### config.mk
export PLATFORM = asap7
export DESIGN_NAME = adder_tree4_8_arbiter
export DESIGN_NICKNAME = d
export VERILOG_FILES = /design/src/rtl/adder_tree_arb_pkg.sv /design/src/rtl/adder_tree4_8.sv /design/src/rtl/adder_tree4_8_arbiter_rr_arbiter.sv /design/src/rtl/adder_tree4_8_arbiter.sv
export SDC_FILE = /design/constraint.sdc
export NUM_CORES = 1
export LEC_CHECK = 0
export ABC_AREA = 1
export BUFFER_PORTS_ARGS = -buffer_cell BUFx2_ASAP7_75t_R
export CAP_MARGIN = 10
export CORE_MARGIN = 1.2
export CORE_UTILIZATION = 30
export CORNER = WC
export CTS_CLUSTER_SIZE = 28
export DETAILED_ROUTE_END_ITERATION = 8
export GPL_TIMING_DRIVEN = 0
export PLACE_DENSITY_LB_ADDON = 0.15
export REMOVE_ABC_BUFFERS = 1
export SLEW_MARGIN = 20
export SYNTH_ARGS = -nofsm -noshare
export SYNTH_HDL_FRONTEND = slang
export SYNTH_SLANG_ARGS = --single-unit
export TNS_END_PERCENT = 30
### constraint.sdc
# times in ps, capacitances in fF
create_clock -name clk -period 1640 [get_ports clk]
set_clock_uncertainty 20 [all_clocks]
set_input_delay 82 -clock clk [delete_from_list [all_inputs] [get_ports clk]]
set_output_delay 82 -clock clk [all_outputs]
set_load 0.5 [all_outputs]
### src/rtl/adder_tree_arb_pkg.sv
`default_nettype none
// ============================================================================
// Module      : adder_tree_arb_pkg
// Description : Shared types for the arbitrated adder-tree block: operand
//               width, operand type and the result-register state encoding.
// Revision    : 1.0  initial release
// ============================================================================
package adder_tree_arb_pkg;

    localparam int OPERAND_W = 8;

    typedef logic [OPERAND_W-1:0] operand_t;

    // EMPTY: result register free.  FULL: result register holds an
    // unconsumed result.
    typedef enum logic [0:0] {
        EMPTY = 1'b0,
        FULL  = 1'b1
    } arb_state_e;

    // Increment an index and wrap it back to zero past LIMIT-1.
    function automatic int unsigned wrap_inc(input int unsigned idx,
                                             input int unsigned limit);
        return (idx + 1 >= limit) ? 0 : idx + 1;
    endfunction

endpackage : adder_tree_arb_pkg
`default_nettype wire

### src/rtl/adder_tree4_8.sv
`default_nettype none
// ============================================================================
// Module      : adder_tree4_8
// Description : Combinational two-level adder tree summing four 8-bit
//               operands; the result wraps modulo 256, no carry out.
// Revision    : 1.0  initial release
// ============================================================================
module adder_tree4_8 (
    input  logic [7:0] a,
    input  logic [7:0] b,
    input  logic [7:0] c,
    input  logic [7:0] d,
    output logic [7:0] sum
);

    logic [7:0] w_sum_ab;
    logic [7:0] w_sum_cd;

    // Two balanced partial sums, then the final level; every stage truncates
    // to 8 bits so the result is the modulo-256 total.
    always_comb begin
        w_sum_ab = a + b;
        w_sum_cd = c + d;
        sum      = w_sum_ab + w_sum_cd;
    end

endmodule : adder_tree4_8
`default_nettype wire

### src/rtl/adder_tree4_8_arbiter_rr_arbiter.sv
`default_nettype none
// ============================================================================
// Module      : rr_arbiter
// Description : Purely combinational round-robin picker.  Scans the request
//               vector starting at ptr and wrapping modulo NREQ; returns the
//               first hit as a one-hot grant and as an encoded index.
// Revision    : 1.0  initial release
// ============================================================================
module rr_arbiter #(
    parameter int NREQ = 4,
    parameter int IDW  = $clog2(NREQ)
) (
    input  logic [NREQ-1:0] req,
    input  logic [IDW-1:0]  ptr,
    output logic [NREQ-1:0] grant,
    output logic [IDW-1:0]  grant_idx,
    output logic            grant_any
);

    // One extra bit so ptr + offset never overflows before the wrap test.
    localparam logic [IDW:0] NREQ_W = (IDW+1)'(NREQ);

    logic [IDW:0] w_pos;

    // Walk offsets from farthest to nearest so the nearest hit to ptr is the
    // last one written and therefore wins.
    always_comb begin
        grant     = '0;
        grant_idx = '0;
        w_pos     = '0;
        for (int k = NREQ - 1; k >= 0; k--) begin
            w_pos = {1'b0, ptr} + (IDW+1)'(k);
            if (w_pos >= NREQ_W) begin
                w_pos = w_pos - NREQ_W;
            end
            if (req[w_pos[IDW-1:0]]) begin
                grant                   = '0;
                grant[w_pos[IDW-1:0]]   = 1'b1;
                grant_idx               = w_pos[IDW-1:0];
            end
        end
    end

    assign grant_any = |req;

endmodule : rr_arbiter
`default_nettype wire

### src/rtl/adder_tree4_8_arbiter.sv
`default_nettype none
// ============================================================================
// Module      : adder_tree4_8_arbiter
// Description : Shares one adder_tree4_8 among NREQ requesters.  A round-robin
//               arbiter picks one requester per cycle, its four operands are
//               summed, and the 8-bit result is registered together with the
//               requester index on a single valid/ready result port.
// Revision    : 1.0  initial release
// ============================================================================
module adder_tree4_8_arbiter
    import adder_tree_arb_pkg::*;
#(
    parameter int NREQ = 4,
    parameter int IDW  = $clog2(NREQ)
) (
    input  logic                  clk,
    input  logic                  rst,
    input  logic [NREQ-1:0]       req_valid,
    output logic [NREQ-1:0]       req_ready,
    input  logic [NREQ*8-1:0]     req_a,
    input  logic [NREQ*8-1:0]     req_b,
    input  logic [NREQ*8-1:0]     req_c,
    input  logic [NREQ*8-1:0]     req_d,
    output logic                  res_valid,
    input  logic                  res_ready,
    output logic [7:0]            res_sum,
    output logic [IDW-1:0]        res_id
);

    // ------------------------------------------------------------------------
    // State
    // ------------------------------------------------------------------------
    arb_state_e     state_q,   state_d;
    logic [IDW-1:0] ptr_q,     ptr_d;
    operand_t       res_sum_q, res_sum_d;
    logic [IDW-1:0] res_id_q,  res_id_d;

    // ------------------------------------------------------------------------
    // Arbitration
    // ------------------------------------------------------------------------
    logic [NREQ-1:0] w_grant;
    logic [IDW-1:0]  w_grant_idx;
    logic            w_grant_any;
    logic            w_can_accept;
    logic            w_transfer;

    rr_arbiter #(
        .NREQ (NREQ),
        .IDW  (IDW)
    ) u_rr_arbiter (
        .req       (req_valid),
        .ptr       (ptr_q),
        .grant     (w_grant),
        .grant_idx (w_grant_idx),
        .grant_any (w_grant_any)
    );

    // The result register can take a new value when it is free, or when the
    // current value is being drained this same cycle.  Grants are suppressed
    // during reset so nothing presented alongside rst is accepted.
    always_comb begin
        w_can_accept = (state_q == EMPTY) || res_ready;
        w_transfer   = w_grant_any && w_can_accept && !rst;
        req_ready    = w_transfer ? w_grant : '0;
    end

    // ------------------------------------------------------------------------
    // Operand mux feeding the shared tree
    // ------------------------------------------------------------------------
    operand_t w_op_a, w_op_b, w_op_c, w_op_d;
    operand_t w_tree_sum;

    // Select the granted requester's operand lanes.
    always_comb begin
        w_op_a = req_a[w_grant_idx*OPERAND_W +: OPERAND_W];
        w_op_b = req_b[w_grant_idx*OPERAND_W +: OPERAND_W];
        w_op_c = req_c[w_grant_idx*OPERAND_W +: OPERAND_W];
        w_op_d = req_d[w_grant_idx*OPERAND_W +: OPERAND_W];
    end

    adder_tree4_8 u_adder_tree4_8 (
        .a   (w_op_a),
        .b   (w_op_b),
        .c   (w_op_c),
        .d   (w_op_d),
        .sum (w_tree_sum)
    );

    // ------------------------------------------------------------------------
    // Next-state logic
    // ------------------------------------------------------------------------
    // A transfer always loads the register (covering drain-and-reload with no
    // bubble) and moves ptr past the winner; otherwise a drain empties it.
    // ptr only moves on a transfer, so idle cycles keep the rotation position.
    always_comb begin
        state_d   = state_q;
        ptr_d     = ptr_q;
        res_sum_d = res_sum_q;
        res_id_d  = res_id_q;
        if (w_transfer) begin
            state_d   = FULL;
            res_sum_d = w_tree_sum;
            res_id_d  = w_grant_idx;
            ptr_d     = IDW'(wrap_inc(32'(w_grant_idx), NREQ));
        end else if ((state_q == FULL) && res_ready) begin
            state_d = EMPTY;
        end
    end

    // Register update with synchronous reset discarding any pending result.
    always_ff @(posedge clk) begin
        if (rst) begin
            state_q   <= EMPTY;
            ptr_q     <= '0;
            res_sum_q <= '0;
            res_id_q  <= '0;
        end else begin
            state_q   <= state_d;
            ptr_q     <= ptr_d;
            res_sum_q <= res_sum_d;
            res_id_q  <= res_id_d;
        end
    end

    assign res_valid = (state_q == FULL);
    assign res_sum   = res_sum_q;
    assign res_id    = res_id_q;

endmodule : adder_tree4_8_arbiter
`default_nettype wire

==> results of run 1 <==
-- cells in the mapped netlist (5+ instances only) --
cell / n
NAND3x1: 6
AO221x1: 27
INVx1: 56
OAI21x1: 18
AND3x1: 8
NAND2x1: 24
AO21x1: 11
BUFx2: 19
NAND2x2: 8
AOI21x1: 22
DFFHQNx1: 13
OA21x2: 63
NOR2x1: 21
INVx2: 8
FAx1: 14
NOR2x2: 5
-- per-stage QoR --
| step | cells | setup WS, ps | hold WS (ps) | utilization | cell area [sq um] |
|---|---|---|---|---|---|
| after floorplan | 331 | 233 | 53.3 | - | 36.9 |
| after global placement | 562 | 15.9 | 80.8 | 0.401 | 50.1 |
| after detailed placement | 568 | 115 | 80.9 | 0.406 | 50.8 |
| after CTS | 572 | 117 | 15.5 | 0.411 | 51.3 |
| after global routing | 574 | 56.2 | 15.8 | 0.413 | 51.6 |
| final | 574 | 157 | 16.0 | 0.413 | 51.6 |
-- flip-flops by register name, indices dropped and copies added, names as in the netlist --
register / flops
res_sum: 8
res_valid: 1
ptr_q: 2
res_id: 2
-- layout make-up --
cell class / count / area, sq um / share of cell area
Multi-Input combinational cell: 254 / 30.2 / 0.584
Timing Repair Buffer: 157 / 11.9 / 0.230
Clock buffer: 4 / 0.510 / 0.00988
Sequential cell: 13 / 3.79 / 0.0734
Inverter: 64 / 2.92 / 0.0565
Tap cell: 82 / 2.39 / 0.0463
-- metal layers --
| metal | wire, microns | track usage | up-vias |
|---|---|---|---|
| M7 | 0 | 0 | - |
| M6 | 0 | 0 | 0 |
| M3 | 407 | 0.112 | 217 |
| M4 | 136 | 0.0400 | 97 |
| M5 | 117 | 0.0419 | 0 |
| M2 | 399 | 0.138 | 1783 |
| M1 | - | - | 1454 |
-- worst register-to-register path, stage delays in order (launching register included) --
cell and delay (ps):
DFFHQNx1 179, INVx2 77, NAND2x1 46, AOI21x1 34
NOR2x2 33, INVx2 16, AOI21x1 40, NAND2x2 40
NAND2x2 107, NOR2x2 118, AO221x1 79, FAx1 95
FAx1 155, NAND2x1 62, FAx1 54, AO221x1 67
OAI21x1 20, NOR2x1 34, OAI22x1 34, INVx1 23
NAND3x1 26, NAND2x1 23, XNOR2x2 46, AOI21x1 15
AOI21x1 22
-- cell families after synthesis --
family | Yosys count | synth area share
AO/OA/AOI/OAI | 149 | 0.441
AND/OR/NAND/NOR | 81 | 0.223
buffers and inverters | 86 | 0.123
flip-flops | 13 | 0.0980
adder cells (fa/ha/maj) | 15 | 0.0773
XOR/XNOR | 9 | 0.0377
-- worst max path at each step --
stage | slack, ps | from | end | cells after the start
2_1_floorplan | 233 | ptr_q[0] | res_sum[7] | 22
3_3_place_gp | 16 | ptr_q[0] | res_sum[7] | 22
3_5_place_dp | 115 | ptr_q[0] | res_sum[7] | 24
4_1_cts | 117 | ptr_q[0] | res_sum[7] | 24
5_1_grt | 56 | ptr_q[0] | res_sum[7] | 24
6_report | 157 | ptr_q[0] | res_sum[7] | 24
==> results.md, run 1 <==
- Status: complete, no violations
- Post-CTS setup buffer count: 0
- CP Capture Type: register
- Async S/R FF share, synth: 0
- Clock slew seen by the registers of the worst setup and hold paths: 28 ps
- CP Class: reg2reg
- Crit path arrival time: 1516 ps
- Site Rows: 41
- Delay-heaviest family, CP: simple AND/OR/NAND/NOR gates
- Initial Util: 0.310
- Critical Path Max Stage Delay: 179 ps
- Via density: 6.19
- Worst hold path class: in2reg
- Sequential fraction of the synthesis area: 0.0980
- Initial detailed-routing violation count: 84
- Via count: 3551
- Top-area cell type share of the netlist area: 0.166
- Routed length per instance: 1.85 microns
- Die area: 189 sq um
- Worst-path cell chain: INVx2, NAND2x1, AOI21x1, NOR2x2, INVx2, AOI21x1, NAND2x2, NAND2x2, NOR2x2, AO221x1, FAx1, FAx1, NAND2x1, FAx1, AO221x1, OAI21x1, NOR2x1, OAI22x1, INVx1, NAND3x1, NAND2x1, XNOR2x2, AOI21x1, AOI21x1
- Cell taking the most area after synthesis: OA21x2
- Total Routing Usage GR: 0.0666
- Hold Path Cell Cnt: 2
- Number of iterations in the first detailed-routing pass: 4
- Period Utilization, post-route: 0.904
- Antenna viol nets, final: 0
- CTS tree: done
- Syn Area/Cell: 0.110 sq um
- Post-synthesis cell type count: 30
- Most frequent CP cell: AOI21x1
- Io pins: 150
- Worst rel slew slack: 0.257
- Final setup viols: 0
- Worst Hold Path EP: ptr_q[0]
- CP required: 1673 ps
- Fin nets: 642
- R2r setup slk: 157 ps
- Final Slew Violations: 0
- Buffers & Inverters on Critical Path: 3
- Area Growth Syn to Fin: 33.5%
- Vias in the first global route: 3603
- Worst R2R End: res_sum[7]
- Final Hold Viols: 0
- # resized after CTS: 0
- Setup TNS: 0 ps
- Cells after Synth: 353
- Fraction of layout cells with a size suffix above 1: 0.533
- Total Routed Length: 1.06 mm
- Max Cap Viol: 0
- DRC viols: 0
- Global route total overflow: 0
- CTS buffer count: 3
- Worst r2r src: ptr_q[0]
- CP max FO: 33
- Most frequent cells in the layout: 149 x BUFx2, 63 x OA21x2, 56 x INVx1
- Crit start category: register
- CTS max path bufs: 2
- Number of cells on the worst reg-to-reg path: 24
- GPL Wtd Cong: 0.530
- DP HPWL: 922 microns
- Tmin final: 1483 ps
- RSZ-0062 raised after global routing: false
- H-tree depth: 1
- Top post-synthesis cells by area: OA21x2 17%, AO221x1 10%, DFFHQNx1 9.8%
- Die Y: 13.8 microns
- Slew @ Worst Pin: 238 ps
- Clk root buf: BUFx4
- YS warnings: 1
- Synth Flop Type: DFFHQNx1
- Port Buffers: 149
- CP max-delay cell: DFFHQNx1
- Seq cells post-synth: 13
- Fillers: 695
- First-pass GRT wire length: 1.68 mm
- Largest net degree at the start of global routing: 36
- Synthesized cell area: 38.7 sq um
- Die width: 13.8 microns
- # diodes: 0
- CORE AREA: 125 sq um
- Clock net sink count: 13
- Max Freq: 0.674 GHz
- Hold path start: rst
- Worst skew pair latency: 70 ps
- CTS Hold Bufs: 0
- Commonest non-fill, non-tap cell in the layout: BUFx2
Power of run 1 is not shown: default switching activity piles up to over one toggle a cycle in this logic, so the estimate is an artifact.
==> run 2: changes to the inputs <==
--- a/config.mk
+++ b/config.mk
@@ -9,13 +9,15 @@
 export BUFFER_PORTS_ARGS = -buffer_cell BUFx2_ASAP7_75t_R
 export CAP_MARGIN = 10
 export CORE_MARGIN = 1.2
-export CORE_UTILIZATION = 30
+export CORE_UTILIZATION = 35
 export CORNER = WC
 export CTS_CLUSTER_SIZE = 28
 export DETAILED_ROUTE_END_ITERATION = 8
 export GPL_TIMING_DRIVEN = 0
+export MAX_ROUTING_LAYER = M5
 export PLACE_DENSITY_LB_ADDON = 0.15
 export REMOVE_ABC_BUFFERS = 1
+export SKIP_CTS_REPAIR_TIMING = 1
 export SLEW_MARGIN = 20
 export SYNTH_ARGS = -nofsm -noshare
 export SYNTH_HDL_FRONTEND = slang
==> run 2 against run 1 <==
Effect of this change:
- worst setup slack worse by 13 ps
- count of clock-buffer cells in the layout unchanged
- sequential share of layout area up 0.10 points
- cell area down 1.4%
- critical path depth unchanged
- maximum frequency down 0.90%
- largest cell class unchanged
==> results.md, run 2 (synthesis results as in run 1) <==
- Status: complete, no violations
- Fin nets: 639 (-0.47%)
- Final Hold Viols: 0 (unchanged)
- Critical Path Max Stage Delay: 185 ps (+6 ps)
- DRC viols: 0 (unchanged)
- Antenna viol nets, final: 0 (unchanged)
- Max Cap Viol: 0 (unchanged)
- Largest net degree at the start of global routing: 36 (unchanged)
- CP max FO: 35 (+6.1%)
- Termination of the worst setup path: res_sum[7]
- Worst skew pair latency: 64 ps (-6 ps)
- RSZ-0062 raised after global routing: false
- Initial detailed-routing violation count: 98 (+17%)
- CTS max path bufs: 2 (unchanged)
- Worst hold path class: in2reg
- Io pins: 150 (unchanged)
- Worst R2R End: res_sum[7]
- H-tree depth: 1 (unchanged)
- Max Freq: 0.668 GHz (-0.90%)
- Via density: 6.29 (+1.7%)
- Final Slew Violations: 0 (unchanged)
- Worst r2r src: ptr_q[0]
- M4 WL post-DR: 124 microns (-8.8%)
- CP Class: reg2reg
- # diodes: 0 (unchanged)
- Worst-path cell chain: INVx2, NAND2x1, AOI21x1, NOR2x2, INVx2, AOI21x1, NAND2x2, NAND2x2, NOR2x2, AO221x1, FAx1, FAx1, NAND2x1, FAx1, AO221x1, OAI21x1, NOR2x1, OAI22x1, INVx1, NAND3x1, NAND2x1, XNOR2x2, AOI21x1, AOI21x1
- CP required: 1668 ps (-5 ps)
- Crit path arrival time: 1525 ps (+9 ps)
- Number of iterations in the first detailed-routing pass: 4 (unchanged)
- Delay-heaviest family, CP: simple AND/OR/NAND/NOR gates
- Tmin final: 1497 ps (+13.4 ps)
- Vias in the first global route: 3613 (+0.28%)
- Via count: 3555 (+0.11%)
- Area Growth Syn to Fin: 31.7%
- Setup TNS: 0 ps (unchanged)
- Die width: 12.9 microns (-6.1%)
- Most frequent cells in the layout: 152 x BUFx2, 63 x OA21x2, 56 x INVx1
- WL M2: 403 microns (+1.0%)
- Worst setup startpoint: ptr_q[0]
- DP HPWL: 907 microns (-1.6%)
- Worst rel slew slack: 0.250 (-0.00690)
- Site Rows: 38 (-7.3%)
- Fraction of layout cells with a size suffix above 1: 0.530 (-0.00287)
- First-pass GRT wire length: 1.64 mm (-2.3%)
- Stages on the worst setup path: 24 (unchanged)
- Global route total overflow: 0 (unchanged)
- R2r setup slk: 143 ps (-13 ps)
- Crit start category: register
- Most frequent CP cell: AOI21x1
- Period Utilization, post-route: 0.913 (+0.00820)
- Slew @ Worst Pin: 240 ps (+2.21 ps)
- CP max-delay cell: DFFHQNx1
- Port Buffers: 149 (unchanged)
- Clock net sink count: 13 (unchanged)
- Number of flip-flops in the largest register: 8 (unchanged)
- GPL Wtd Cong: 0.587 (+11%)
- Buffers & Inverters on Critical Path: 3 (unchanged)
- Initial Util: 0.362 (+0.0521)
- Total Routed Length: 1.04 mm (-1.5%)
- M3 WL: 406 microns (-0.25%)
- Clock slew seen by the registers of the worst setup and hold paths: 44 ps (+16 ps)
- Final Non-Filler Cells: 565 (-1.6%)
- Clk root buf: BUFx2
- Hold path start: rst
- Die area: 167 sq um (-12%)
- CORE AREA: 107 sq um (-14%)
- Fillers: 623 (-10%)
- CP Capture Type: register
- Total Routing Usage GR: 0.0968 (+0.0302)
- Number of cells on the worst reg-to-reg path: 24 (unchanged)
- Final setup viols: 0 (unchanged)
- Placed Cells: 561 (-1.2%)
- CTS tree: done
- Routed length per instance: 1.85 microns (about the same)
- CTS buffer count: 3 (unchanged)
- Die Y: 12.9 microns (-6.1%)
- Commonest non-fill, non-tap cell in the layout: BUFx2
## run 2: metal layers
metal	up-vias	part of all wire	GRT usage
M7	-	0	-
M6	0	0	-
M5	0	0.10	0.0382
M4	96	0.12	0.0419
M3	233	0.39	0.125
M2	1778	0.39	0.165
M1	1448	-	-
## run 2: area by class of cell
| cell class | instances | area (sq um) | share of cell area |
|---|---|---|---|
| timing repair buffer | 154 | 11.4 | 0.225 |
| clock buffer | 4 | 0.423 | 0.00830 |
| inverter | 64 | 2.92 | 0.0572 |
| tap | 76 | 2.22 | 0.0435 |
| sequential | 13 | 3.79 | 0.0744 |
| multi-input combinational | 254 | 30.2 | 0.592 |
## run 2: worst min-delay path by stage
stage            endpoint  slack [ps]  cells past startpoint
2_1_floorplan    ptr_q[0]          53                      1
4_1_cts          ptr_q[0]          18                      2
3_5_place_dp   res_sum[3]          80                      2
5_1_grt          ptr_q[0]          16                      2
6_report         ptr_q[0]          18                      2
3_3_place_gp   res_sum[3]          80                      2
## run 2: through the flow
step	cell area (sq um)	hold WS, ps	util	setup slack [ps]
after floorplan	36.9	53.3	-	233
after global placement	49.9	80.1	0.467	19.9
after detailed placement	50.5	80.2	0.472	125
after CTS	50.9	18.3	0.476	123
after global routing	50.9	16.5	0.476	51.7
final	50.9	17.8	0.476	143
Power of run 2 is left out for the same reason.
==> run 3: changes to the inputs <==
--- a/config.mk
+++ b/config.mk
@@ -5,7 +5,7 @@
 export SDC_FILE = /design/constraint.sdc
 export NUM_CORES = 1
 export LEC_CHECK = 0
-export ABC_AREA = 1
+export ABC_AREA = 0
 export BUFFER_PORTS_ARGS = -buffer_cell BUFx2_ASAP7_75t_R
 export CAP_MARGIN = 10
 export CORE_MARGIN = 1.2
==> run 3 against run 2 <==
Effect of this change:
- sequential cell count unchanged
- cell area increased by 1.8%
- utilization rose by 0.86 points
- global-route usage fell by 0.35 points
- critical path depth is 4 lower
- cell count rose by 2.1%
- register-to-register slack gained 280 ps
- count of clock-buffer cells in the layout unchanged
- first-iteration DRC count is 11% higher
- sequential share of layout area decreased by 0.13 points
- maximum frequency rose by 23%
- worst setup slack better by 280 ps
- largest cell class unchanged
==> results.md, run 3 <==
- Status: complete, no violations
- CP required: 1666 ps (-2 ps)
- GPL Wtd Cong: 0.557 (-5.1%)
- Number of flip-flops in the largest register: 8 (unchanged)
- Vias in the first global route: 3781 (+4.6%)
- CP Capture Type: register
- # diodes: 0 (unchanged)
- Setup TNS: 0 ps (unchanged)
- Tmin final: 1212 ps (-285 ps)
- CORE AREA: 107 sq um (unchanged)
- Static leakage: 0.592 uW
- Fin nets: 651 (+1.9%)
- Total Routed Length: 1.01 mm (-3.7%)
- CTS tree: done
- Final Hold Viols: 0 (unchanged)
- Die Y: 12.9 microns (-0.23%)
- CTS max path bufs: 2 (unchanged)
- Synthesized cell area: 38.5 sq um (-0.57%)
- Number of iterations in the first detailed-routing pass: 4 (unchanged)
- Antenna viol nets, final: 0 (unchanged)
- Syn Area/Cell: 0.107 sq um (-2.8%)
- M4 WL post-DR: 86 microns (-31%)
- Cells after Synth: 361 (+2.3%)
- Die width: 12.9 microns (-0.23%)
- Worst hold path class: in2reg
- Dpl ws: 423 ps (+298 ps)
- H-tree depth: 1 (unchanged)
- Cell taking the most area after synthesis: AND2x2
- Worst setup startpoint: ptr_q[0]
- PwrDens: 2360 nW/um^2
- Top post-synthesis cells by area: AND2x2 18%, DFFHQNx1 9.9%, AO21x1 8.4%
- Clock slew seen by the registers of the worst setup and hold paths: 39 ps (-5 ps)
- Max Cap Viol: 0 (unchanged)
- YS warnings: 1 (unchanged)
- Global route total overflow: 0 (unchanged)
- Total Routing Usage GR: 0.0933 (-0.00354)
- Async S/R FF share, synth: 0 (unchanged)
- Site Rows: 38 (unchanged)
- Port Buffers: 149 (unchanged)
- Crit start category: register
- Commonest cells post-synth: 80 x AND2x2, 37 x AO21x1, 34 x OR3x1, 31 x INVx1, 31 x OA21x2
- Worst rel slew slack: 0.325 (+0.0749)
- CP max FO: 12 (-66%)
- Worst skew pair latency: 62 ps (-3 ps)
- Initial Util: 0.360 (-0.00205)
- Area Growth Syn to Fin: 34.8%
- Die area: 166 sq um (-0.46%)
- DRC viols: 0 (unchanged)
- DP HPWL: 885 microns (-2.5%)
- CP Class: reg2reg
- Routed length per instance: 1.74 microns (-5.7%)
- Peak supply drop: 1350 uV
- CP max-delay cell: FAx1
- Io pins: 150 (unchanged)
- Period Utilization, post-route: 0.739 (-0.174)
- WL M2: 367 microns (-8.9%)
- Final Slew Violations: 0 (unchanged)
- Via count: 3567 (+0.34%)
- Post-synthesis cell type count: 32 (+6.7%)
- Crit path arrival time: 1238 ps (-287 ps)
- Clk root buf: BUFx2
- Fraction of layout cells with a size suffix above 1: 0.647 (+0.117)
- RSZ-0062 raised after global routing: false
- Max Freq: 0.825 GHz (+23%)
- Final setup viols: 0 (unchanged)
- CTS buffer count: 3 (unchanged)
- Most frequent cells in the layout: 152 x BUFx2, 80 x AND2x2, 37 x AO21x1
- Most frequent CP cell: MAJx2
- M3 WL: 445 microns (+9.6%)
- Hold path start: res_ready
- Slew @ Worst Pin: 216 ps (-24.0 ps)
- Initial detailed-routing violation count: 109 (+11%)
- First-pass GRT wire length: 1.62 mm (-1.6%)
- Commonest non-fill, non-tap cell in the layout: BUFx2
- Worst-path cell chain: AO21x1, NAND2x1, OAI21x1, BUFx4f, BUFx4f, AND2x2, OR3x1, OA21x2, FAx1, INVx1, FAx1, FAx1, INVx1, MAJx2, MAJx2, MAJx2, MAJx2, XNOR2x2, AND3x1, OA31x2
- Largest net degree at the start of global routing: 22 (-39%)
- Synth Flop Type: DFFHQNx1
- Via density: 6.18 (-1.7%)
- Final setup margin: 428 ps (+285 ps)
- Top-area cell type share of the netlist area: 0.182 (+0.0157)
- Sequential fraction of the synthesis area: 0.0986 (+0.000557)
- Clock net sink count: 13 (unchanged)
- Critical Path Max Stage Delay: 147 ps (-38 ps)
- Most frequent cell after synthesis: AND2x2
- Worst r2r src: ptr_q[0]
- Seq cells post-synth: 13 (unchanged)
-- run 3: final cells by class --
type | count | area [sq um]
Clock buffer | 4 | 0.423
Fill cell | 633 | 55.1
Timing Repair Buffer | 166 | 13.0
Tap cell | 76 | 2.22
Inverter | 31 | 1.36
Sequential cell | 13 | 3.79
Multi-Input combinational cell | 287 | 31.1
-- run 3: worst max-delay path, delay by kind of cell (launching register included) --
kind                       cells  cell delay (ps)
and+or+nand+nor                4              174
xor gates and xnor gates       1               49
buffers and inverters          4              160
DFF                            1              118
adders and majority gates      7              472
AOI/OAI and AO/OA              4              195
-- run 3: cell families (layout without fill, tap and decap cells) --
logic type | count (synthesis) | in the layout | share of synthesized area
AOI/OAI and AO/OA | 113 | 113 | 0.332
xor gates and xnor gates | 14 | 14 | 0.0584
adders and majority gates | 19 | 19 | 0.0914
buffers and inverters | 61 | 201 | 0.0944
DFF | 13 | 13 | 0.0986
and+or+nand+nor | 141 | 141 | 0.325
-- run 3: worst paths after layout --
kind / cells after the start / end / slack, ps
worst max-delay path: 20 / res_sum[7] / 428
worst min-delay path: 3 / res_valid / 46
worst min register to register: 2 / res_sum[1] / 73
worst max register to register: 20 / res_sum[7] / 428
-- run 3: per-layer routing --
metal | up-vias | track usage | share of wire
M7 | - | - | 0
M1 | 1481 | - | -
M6 | 0 | - | 0
M2 | 1775 | 0.144 | 0.37
M5 | 0 | 0.0375 | 0.10
M3 | 216 | 0.139 | 0.44
M4 | 95 | 0.0306 | 0.086
-- run 3: power breakdown --
part           internal, uW  switching (uW)  leakage, uW
Sequential             12.1            1.24       0.0377
Combinational          58.0            44.5        0.547
Clock                  3.45            2.45      0.00707
Total                  73.6            48.2        0.592
-- run 3: stage by stage --
step           instance area [sq um]   util  total power [uW]  hold slack [ps]  instances
3_3_place_gp                    49.3  0.461               116             73.7        556
5_1_grt                         51.9  0.485               129             48.8        577
3_5_place_dp                    51.4  0.481               118             73.8        573
4_1_cts                         51.9  0.485               124             45.4        577
2_1_floorplan                   36.2      -               102             70.8        331
6_report                        51.9  0.485               122             45.9        577
No activity file was read; power rests on OpenSTA's default activity.
